[config.mk]
export PLATFORM = ihp-sg13g2
export DESIGN_NAME = cache_arbiter
export DESIGN_NICKNAME = d
export VERILOG_FILES = /design/src/rtl/cache_arbiter.sv
export SDC_FILE = /design/constraint.sdc
export NUM_CORES = 1
export LEC_CHECK = 0
export ABC_AREA = 1
export BUFFER_PORTS_ARGS = -buffer_cell sg13g2_buf_2
export CORE_AREA = 18 18 461 464
export CTS_BUF_LIST = sg13g2_buf_4
export DETAILED_ROUTE_END_ITERATION = 16
export DIE_AREA = 0 0 479 482
export PLACE_DENSITY_LB_ADDON = 0.2
export SYNTH_ARGS = -nofsm -noshare
export SYNTH_HDL_FRONTEND = slang
export SYNTH_SLANG_ARGS = --single-unit
[constraint.sdc]
create_clock -name clk -period 3.3 [get_ports clk]
set_clock_uncertainty 0.2 [all_clocks]
set_input_delay 0.33 -clock clk [delete_from_list [all_inputs] [get_ports clk]]
set_output_delay 0.33 -clock clk [all_outputs]
set_load 0.05 [all_outputs]
[src/rtl/cache_arbiter.sv]
// Arbitrates the instruction and data caches onto one physical-memory port.
// One transaction in flight at a time; the response is routed back to the owner.
`timescale 1ns/1ps

module cache_arbiter #(
    parameter int LINE_W = 256,
    parameter bit RR_EN  = 1'b1
) (
    input  logic              clk,
    input  logic              rst,

    input  logic [31:0]       i_pmem_address,
    input  logic              i_pmem_read,
    output logic [LINE_W-1:0] i_pmem_rdata,
    output logic              i_pmem_resp,

    input  logic [31:0]       d_pmem_address,
    input  logic [LINE_W-1:0] d_pmem_wdata,
    input  logic              d_pmem_read,
    input  logic              d_pmem_write,
    output logic [LINE_W-1:0] d_pmem_rdata,
    output logic              d_pmem_resp,

    output logic [31:0]       mem_address,
    output logic [LINE_W-1:0] mem_wdata,
    output logic              mem_read,
    output logic              mem_write,
    input  logic [LINE_W-1:0] mem_rdata,
    input  logic              mem_resp
);

    typedef enum logic [1:0] {
        IDLE    = 2'd0,
        SERVE_I = 2'd1,
        SERVE_D = 2'd2,
        RECOVER = 2'd3
    } state_t;

    state_t state;
    state_t state_next;

    logic last_grant_d;
    logic i_req;
    logic d_req;
    logic grant_i;
    logic grant_d;
    logic serving;

    assign serving = (state == SERVE_I) || (state == SERVE_D);

    always_ff @(posedge clk) begin
        if (!rst) begin
            state <= IDLE;
        end else begin
            state <= state_next;
        end
    end

    // Grants are only issued from IDLE; ties go to whoever was not served last.
    always_comb begin
        i_req      = i_pmem_read;
        d_req      = d_pmem_read | d_pmem_write;
        grant_i    = 1'b0;
        grant_d    = 1'b0;
        state_next = state;
        case (state)
            IDLE: begin
                if (i_req && d_req) begin
                    if (RR_EN && last_grant_d) begin
                        grant_i = 1'b1;
                    end else begin
                        grant_d = 1'b1;
                    end
                end else if (i_req) begin
                    grant_i = 1'b1;
                end else if (d_req) begin
                    grant_d = 1'b1;
                end
                if (grant_i) begin
                    state_next = SERVE_I;
                end else if (grant_d) begin
                    state_next = SERVE_D;
                end
            end
            SERVE_I, SERVE_D: begin
                if (mem_resp) begin
                    state_next = RECOVER;
                end
            end
            RECOVER: begin
                state_next = IDLE;
            end
            default: begin
                state_next = IDLE;
            end
        endcase
    end

    // A simultaneous dcache read and write is issued as a write only.
    always_ff @(posedge clk) begin
        if (!rst) begin
            mem_address  <= 32'd0;
            mem_wdata    <= '0;
            mem_read     <= 1'b0;
            mem_write    <= 1'b0;
            last_grant_d <= 1'b1;
        end else if (grant_i) begin
            mem_address <= i_pmem_address;
            mem_read    <= 1'b1;
            mem_write   <= 1'b0;
        end else if (grant_d) begin
            mem_address <= d_pmem_address;
            mem_wdata   <= d_pmem_wdata;
            mem_read    <= ~d_pmem_write;
            mem_write   <= d_pmem_write;
        end else if (serving && mem_resp) begin
            mem_read     <= 1'b0;
            mem_write    <= 1'b0;
            last_grant_d <= (state == SERVE_D);
        end
    end

    assign i_pmem_resp  = (state == SERVE_I) && mem_resp;
    assign d_pmem_resp  = (state == SERVE_D) && mem_resp;
    assign i_pmem_rdata = mem_rdata;
    assign d_pmem_rdata = mem_rdata;

endmodule

==> impl_metrics.toml, run 1 <==
[worst_hold_path]
hp-class = "reg2reg"
whs_path_depth = 2

[global_routing]
grt_pass1_wl_mm = 153.3
grt_antenna_before_repair = 0
grt_pass1_vias = 15899
track_usage = 0.06394
grt_max_degree = 17
grt_overflow = 0

[sta]
timing.fmax_ghz = 0.4342
rsz0062_at_grt = "false"
fin_ws_ns = 0.9968
finalSetupViolations = 0
fin_setup_tns_ns = 0
slew_headroom = 0.7329
drv_fanout = 1
period_share = 0.6980
tightest_slew_ns = 0.6696
layout_min_cycle_time_ns = 2.303
final_hold_viol_count = 0
finalMaxSlewViolations = 0

[yosys]
syn-cell-area_sq_mm = 0.02748
synth_cell_types = 19
synth_flop_cell = "dfrbpq_1"
synth-seq-area-share = 0.5223
synthTopCellsByArea = "dfrbpq_1 52%, buf_1 14%, a21oi_1 8.6%, o21ai_1 8.5%, inv_1 5.9%"
ys_ff_latch = 293
synth_most_common_cell = "buf_1"
postSynthCellCount = 1948
yosysWarnings = 1
post-synth-top-area-cell = "dfrbpq_1"
ys_top_cells_by_count = "549 x buf_1, 297 x inv_1, 293 x dfrbpq_1, 261 x a21oi_1, 257 x o21ai_1"
yosysTopAreaCellShare = 0.5223
avgSynthCellArea_sq_um = 14.11

[cells_and_area]
nFillCells = 14185
finalNetCount = 3398
area_delta_synth_final_pct = 38.80
regArea_sq_mm = 0.01435
n_antenna_cell = 0
layout-drive-gt1-share = 0.2551
multi_input_area_sq_mm = 0.006457
final_util = 0.1949

[floorplan]
core-area_sq_mm = 0.1957
die_w_um = 479
die_h_um = 482
die_area_sq_mm = 0.2309
num_rows = 117
initial_core_util = 0.1404
tap_cells = 0
ios = 1386

[detailed_routing]
ant_nets = 0
drc = 0
drtIter0Drc = 466
dr.pass1.iters = 4
via_per_inst = 5.018
vias = 14260
routed_wl_mm = 117.7
wl_per_cell_um = 41.40

[status]
violations = "fanout limit"
status = "finished with violations"

[cts]
clock_path_buffers = 3
cts_buffers = 80
clock_sinks = 293
clk_latency_ns = 0.51
cts_root_buf = "buf_4"
htree_levels = 4
cts_resized = 0
clk_pin_slew_ns = 0.04
cts_tree = "built"

[place]
place_ws_ns = 1.091
io_buffer_count = 617
dp_hpwl_mm = 101.1
finalWeightedCongestion = 0.6100

[worst_setup_path]
crit_required_ns = 3.49
critPathKind = "in2reg"
critPathCaptureType = "flip-flop"
cp_max_fo = 8
start_kind = "primary input"
reg2reg_depth = 11
cp.arrival_ns = 2.49

[power_and_ir_drop]
vdd_drop_max_mv = 5.666
p_leak_nw = 10020
pwr_density_cell_mw_per_mm2 = 340.5

[run]
max-cap-violations = 0
## per-layer routing
metal / wire [um] / vias to the layer above / track usage
Metal4: 691 / 78 / 0.001320
Metal1: - / 7339 / -
Metal5: 6148 / - / 0.01244
Metal3: 66300 / 145 / 0.1322
Metal2: 44530 / 6698 / 0.1047
## placed cells by master, fill, tap and decap left out, types with 34 or more instances in the layout
| cell | synthesis | routed |
|---|---|---|
| dfrbpq_1 | 293 | 293 |
| nand3_1 | 34 | 34 |
| nor2_1 | 67 | 67 |
| a21oi_1 | 261 | 261 |
| nor3_1 | 36 | 36 |
| inv_1 | 297 | 314 |
| nand2_1 | 73 | 73 |
| buf_1 | 549 | 156 |
| o21ai_1 | 257 | 257 |
| dlygate4sd3_1 | 0 | 328 |
| tiehi | 1 | 293 |
| buf_4 | 17 | 82 |
| buf_2 | 30 | 625 |
## critical path: stages
cell and delay, ns:
dlygate4sd3_1 0.38, buf_2 0.10, nand2_1 0.09, nand2_2 0.08
nor2_2 0.30, buf_8 0.20, buf_1 0.20, buf_1 0.21
nand2_1 0.08, nand2_1 0.05, dlygate4sd3_1 0.37, nor2_1 0.04
nor2_1 0.05
## worst paths after layout
check              startpoint             end  slack (ns)
setup / recovery  i_pmem_read  mem_address[6]         1.0
hold reg to reg      mem_read        mem_read        0.12
hold / removal       mem_read        mem_read        0.12
setup reg to reg     state[1]  mem_address[6]        1.04
## report_power, final
part           internal (W)  total (W)  switching (W)
sequential          0.00607    0.00643       0.000364
clock              0.000931    0.00198        0.00104
combinational       0.00143    0.00458        0.00315
total               0.00843     0.0130        0.00455
## metrics by stage
stage / power (W) / instances / instance area [sq um] / hold WS, ns
2_1_floorplan: 0.009851 / 2240 / 29600 / 0.08876
3_3_place_gp: 0.01083 / 2406 / 31440 / 0.1104
3_5_place_dp: 0.01081 / 2406 / 31440 / 0.1029
4_1_cts: 0.01318 / 2839 / 38090 / 0.001529
5_1_grt: 0.01373 / 2842 / 38140 / 0.02141
6_report: 0.01299 / 2842 / 38140 / 0.1191
## sequential cells by signal, indices dropped and copies added (netlist names)
signal        flops
last_grant_d      1
mem_read          1
mem_address      32
state             2
mem_wdata       256
mem_write         1
## cell type report
type / count / area share
Timing Repair Buffer: 1113 / 0.3210
Tie cell: 293 / 0.05575
Clock inverter: 27 / 0.004424
Multi-Input combinational cell: 738 / 0.1693
Inverter: 297 / 0.04238
Clock buffer: 81 / 0.03082
Sequential cell: 293 / 0.3763
## logic make-up (layout without fill, tap and decap cells)
family | Yosys count | after routing | share of synthesized area
buffers and inverters | 916 | 1518 | 0.2424
AO/OA/AOI/OAI | 518 | 518 | 0.1710
flip-flops | 293 | 293 | 0.5223
AND/OR/NAND/NOR | 219 | 219 | 0.06345
other | 1 | 293 | 0.0002641
XOR/XNOR | 1 | 1 | 0.0005282
## what timing repair did
| action | CTS | global route |
|---|---|---|
| hold endpoints to repair | 293 | 3 |
| setup buffers | 0 | 0 |
| hold buffers | 325 | 3 |
Power figures use the tool's default switching activity.
==> run 2, diff against run 1 <==
--- a/config.mk
+++ b/config.mk
@@ -7,10 +7,10 @@
 export LEC_CHECK = 0
 export ABC_AREA = 1
 export BUFFER_PORTS_ARGS = -buffer_cell sg13g2_buf_2
-export CORE_AREA = 18 18 461 464
+export CORE_AREA = 18 18 451 454
 export CTS_BUF_LIST = sg13g2_buf_4
 export DETAILED_ROUTE_END_ITERATION = 16
-export DIE_AREA = 0 0 479 482
+export DIE_AREA = 0 0 469 472
 export PLACE_DENSITY_LB_ADDON = 0.2
 export SYNTH_ARGS = -nofsm -noshare
 export SYNTH_HDL_FRONTEND = slang
==> constraint.sdc (replaced) <==
create_clock -name clk -period 1.9 [get_ports clk]
set_clock_uncertainty 0.2 [all_clocks]
set_input_delay 0.19 -clock clk [delete_from_list [all_inputs] [get_ports clk]]
set_output_delay 0.19 -clock clk [all_outputs]
set_load 0.05 [all_outputs]
==> run 2 against run 1 <==
Net effect:
- the flow still finishes with violations (fanout limit)
- highest routed layer unchanged
- sequential power is 74% higher
- cell count is 13% higher
- sequential cell count stayed put
- largest cell class is now non-clock buffers
- power is 83% higher
- critical endpoint is now mem_wdata[65]
- via count is 9.8% higher
==> impl_metrics.toml, run 2 (synthesis gave the netlist of run 1 again) <==
[status]
status = "finished with violations"
violations = "fanout limit"

[detailed_routing]
ant_nets = 0
routed_wl_mm = 121.5
dr.pass1.iters = 4
via_per_inst = 4.862
vias = 15656
drtIter0Drc = 547
wl_per_cell_um = 37.75
drc = 0

[power_and_ir_drop]
p_leak_nw = 9285
vdd_drop_max_mv = 7.548
pwr_density_cell_mw_per_mm2 = 537.8

[place]
finalWeightedCongestion = 0.6222
io_buffer_count = 617
dp_hpwl_mm = 100.9

[worst_setup_path]
critPathCaptureType = "flip-flop"
cp.arrival_ns = 1.98
cp_max_fo = 7
crit_required_ns = 2.10
start_kind = "flip-flop"
critPathKind = "reg2reg"

[sta]
fin_setup_tns_ns = 0
layout_min_cycle_time_ns = 1.782
slew_headroom = 0.8996
fin_hold_ws_ns = 0.1005
timing.fmax_ghz = 0.5612
period_share = 0.9378
tightest_slew_ns = 0.2518
finalSetupViolations = 0
drv_fanout = 1
finalMaxSlewViolations = 0
final_hold_viol_count = 0
rsz0062_at_grt = "false"

[cts]
clk_latency_ns = 0.55
postCtsSetupBuffers = 0
clock_path_buffers = 3
cts_tree = "built"
clock_sinks = 293
cts_buffers = 82
cts_root_buf = "buf_4"
htree_levels = 4
clk_pin_slew_ns = 0.05

[cells_and_area]
finalNetCount = 3759
n_antenna_cell = 0
top_register = "mem_wdata"
regArea_sq_mm = 0.01436
final_cell_mix = "661 x dlygate4sd3_1, 641 x buf_2, 317 x inv_1, 293 x tiehi, 291 x dfrbpq_1"
layout-drive-gt1-share = 0.2410
multi_input_area_sq_mm = 0.006461
area_delta_synth_final_pct = 60.94
top_regs = "mem_wdata: 256 flops, mem_address: 32 flops, state: 2 flops"
nFillCells = 13241
final_common_cell = "dlygate4sd3_1"
largest_reg_flops = 256

[floorplan]
initial_core_util = 0.1462
die_area_sq_mm = 0.2214
tap_cells = 0
ios = 1386
die_w_um = 469
die_h_um = 472
num_rows = 115
core-area_sq_mm = 0.1880

[global_routing]
grt_pass1_wl_mm = 158.5
grt_antenna_before_repair = 1
track_usage = 0.06832
grt_max_degree = 17
grt_overflow = 0
grt_pass1_vias = 16995

[worst_hold_path]
hp-class = "reg2reg"

[run]
max-cap-violations = 0
[run 2: cell count changes in the layout (fill, tap and decap cells not counted)]
cell / delta
dlygate4sd3_1: +333
buf_4: +28
buf_2: +16
buf_1: -6
buf_8: +3
inv_1: +3
dfrbpq_1: -2
dfrbpq_2: +2
buf_16: +1
nand2_1: -1
nand2_2: +1
[run 2: metal layers]
layer / vias up / track usage / routed length (um)
Metal5: - / 0.008803 / 4212
Metal2: 7336 / 0.1152 / 47680
Metal3: 160 / 0.1435 / 69060
Metal4: 73 / 0.0007921 / 587
Metal1: 8087 / - / -
[run 2: through the flow]
step                  util  setup WS [ns]  power (W)  std cells  cell area [sq um]
floorplan                -         0.6224    0.01711       2240              29600
CTS                 0.2221        0.01214    0.02375       3073              41760
global placement    0.1689         0.2715    0.01893       2430              31760
finish              0.2353         0.1181    0.02378       3220              44230
detailed placement  0.1690         0.1887    0.01890       2432              31780
global route        0.2353       0.001163    0.02510       3220              44230
[run 2: worst paths after layout]
kind / startpoint / endpoint / slack, ns / cells past startpoint
worst max-delay path: state[1] / mem_wdata[65] / 0.12 / 10
worst min-delay path: mem_write / mem_write / 0.10 / 2
worst max register to register: state[1] / mem_wdata[65] / 0.12 / 10
worst min register to register: mem_write / mem_write / 0.10 / 2
[run 2: layout make-up]
cell class	instances	area share
Timing Repair Buffer	1472	0.4086
Clock inverter	30	0.004184
Tie cell	293	0.04808
Sequential cell	293	0.3246
Clock buffer	97	0.03183
Inverter	297	0.03655
Multi-Input combinational cell	738	0.1461
[run 2: critical path, cell delays in order, from the launching register on]
cell           delay, ns
dfrbpq_2            0.21
nor2_2              0.08
nand2_2             0.06
nor2_2              0.10
buf_8               0.13
buf_1               0.10
buf_1               0.10
buf_2               0.13
o21ai_1             0.08
a21oi_1             0.08
dlygate4sd3_1       0.39
[run 2: power by group]
| part | internal [W] | switching, W |
|---|---|---|
| logic | 0.00318 | 0.00558 |
| registers | 0.0105 | 0.000649 |
| clock network | 0.00192 | 0.00191 |
[run 2: what timing repair did]
action,4_1_cts,5_1_grt
setup endpoints to repair,0,34
gates resized for setup,0,16
hold buffers,514,147
hold endpoints to repair,293,108
==> run 3, diff against run 2 <==
==> constraint.sdc (replaced) <==
create_clock -name clk -period 1.6 [get_ports clk]
set_clock_uncertainty 0.2 [all_clocks]
set_input_delay 0.16 -clock clk [delete_from_list [all_inputs] [get_ports clk]]
set_output_delay 0.16 -clock clk [all_outputs]
set_load 0.05 [all_outputs]
==> run 3 against run 2 <==
Net effect:
- the run still ends with fanout limit unresolved
- largest power group unchanged
- highest routed layer unchanged
- critical endpoint is now mem_wdata[32]
- core utilization is 0.19 points lower
- final area is 0.79% lower
- register-to-register slack worse by 0.04 ns
==> impl_metrics.toml, run 3 (synthesis gave the netlist of run 1 again) <==
[worst_setup_path]
critPathKind = "reg2reg"
cp.arrival_ns = 1.72
start_kind = "flip-flop"
crit_slowest_cell = "dlygate4sd3_1"
cp_max_fo = 7
critPathTopFamily = "buffers and inverters"
path_cells = "nor2_2 > nand2_2 > nor2_2 > buf_16 > buf_8 > o21ai_1 > a21oi_1 > dlygate4sd3_1"
path_buf_inv = 3
critPathCaptureType = "flip-flop"
crit_required_ns = 1.81
cpPeakStageDelay_ns = 0.37
crit_top_cell = "nor2_2"

[detailed_routing]
routed_wl_mm = 120.7
dr.max_layer_used = "Metal5"
dr.pass1.iters = 4
wl_metal3_mm = 69.19
drtIter0Drc = 551
wl_per_cell_um = 37.85
drt-metal2-wl_mm = 46.83
wl_metal4_um = 799
via_per_inst = 4.890
drc = 0
ant_nets = 0
vias = 15590

[sta]
fin_ws_ns = 0.08229
fin_setup_tns_ns = 0
tightest_slew_ns = 0.2199
final_hold_viol_count = 0
finalMaxSlewViolations = 0
timing.fmax_ghz = 0.6589
rsz0062_at_grt = "true"
finalSetupViolations = 0
drv_fanout = 1
period_share = 0.9486
slew_headroom = 0.9123
layout_min_cycle_time_ns = 1.518

[floorplan]
die_area_sq_mm = 0.2214
die_h_um = 472
tap_cells = 0
die_w_um = 469
num_rows = 115
initial_core_util = 0.1462
ios = 1386
core-area_sq_mm = 0.1880

[cells_and_area]
fin_cells = 3188
finalNetCount = 3735
n_antenna_cell = 0
final_cell_mix = "654 x buf_2, 604 x dlygate4sd3_1, 323 x inv_1, 293 x tiehi, 291 x dfrbpq_1"
largest_reg_flops = 256
top_regs = "mem_wdata: 256 flops, mem_address: 32 flops, state: 2 flops"
top_register = "mem_wdata"
final_util = 0.2334
final_area_sq_mm = 0.04388
area_delta_synth_final_pct = 59.67
layout-drive-gt1-share = 0.2506
final_common_cell = "buf_2"

[status]
violations = "fanout limit"
status = "finished with violations"

[power_and_ir_drop]
vdd_drop_max_mv = 9.238
seqPwrFrac = 0.478
cellInternalPower_w = 0.01811
switchingPower_w = 0.009635
combPwrFrac = 0.371
pwr_density_cell_mw_per_mm2 = 632.6
clkPwrFrac = 0.151
p_sw_frac = 0.3471
p_leak_nw = 9291

[global_routing]
grt_overflow = 0
grt_max_degree = 17
grt_pass1_wl_mm = 159.1
grt_pass1_vias = 17262
grt_antenna_before_repair = 1
track_usage = 0.06841

[place]
dp_hpwl_mm = 100.1
dpl.cell_count = 2457
io_buffer_count = 617
placed_area_sq_mm = 0.03233
finalWeightedCongestion = 0.6182
place_ws_ns = 0.01705

[run]
max-cap-violations = 0

[cts]
cts_root_buf = "buf_4"
clk_latency_ns = 0.54
clock_path_buffers = 3
cts_buffers = 81
htree_levels = 4
clk_pin_slew_ns = 0.04
clock_sinks = 293
cts_tree = "built"

[worst_hold_path]
hp-class = "in2reg"
[run 3: cell count changes in the layout (fill, tap and decap cells not counted), moves of 3 or more]
cell	previous run	this run
buf_4	110	92
buf_8	6	29
dlygate4sd3_1	661	604
inv_1	317	323
buf_2	641	654
buf_16	1	4
buf_1	150	145
[run 3: area by class of cell]
class                           instances  area, sq um
Sequential cell                       293        14360
Fill cell                           13302       144100
Clock inverter                         37        221.4
Tie cell                              293         2126
Inverter                              297         1624
Multi-Input combinational cell        738         6472
Clock buffer                           81         1176
Timing Repair Buffer                 1449        17900
[run 3: path summary, 6_finish.rpt]
path / startpoint / endpoint / slack, ns / cells after the start
worst max-delay path: state[1] / mem_wdata[32] / 0.08 / 8
worst min-delay path: d_pmem_address[1] / mem_address[1] / 0.09 / 6
worst max register to register: state[1] / mem_wdata[32] / 0.08 / 8
worst min register to register: mem_read / mem_read / 0.11 / 2
[run 3: stage by stage]
stage	total power, W	hold slack, ns
after floorplan	0.02032	0.05945
after global placement	0.02277	0.09706
after detailed placement	0.02274	0.09017
after CTS	0.02783	-0.4023
after global routing	0.02935	-0.001923
final	0.02776	0.08859
[run 3: power by group through the flow]
stage	registers [W]	clock network, W	logic [W]
after floorplan	0.0162	0	0.00407
after global placement	0.0134	0	0.00936
after detailed placement	0.0134	0	0.00932
after CTS	0.0133	0.00434	0.0102
after global routing	0.0134	0.00476	0.0112
final	0.0133	0.00419	0.0103
[run 3: tightest hold or removal path, cell delays in order]
cell and delay [ns]:
dlygate4sd3_1 0.36, buf_2 0.07, nand2_1 0.04, nand2_1 0.05
nor2_1 0.06, nor2_1 0.04
[run 3: repair_timing]
action,in CTS,in global routing
gates resized for setup,10,23
endpoints found under the hold margin,293,150
endpoints found under the setup margin,2,21
pin swaps,2,2
setup buffers,2,5
hold buffers,517,90
[run 3: routing by layer]
| layer | global-route usage | vias up |
|---|---|---|
| Metal5 | 0.008120 | - |
| Metal4 | 0.001094 | 63 |
| Metal3 | 0.1444 | 193 |
| Metal2 | 0.1150 | 7313 |
| Metal1 | - | 8021 |
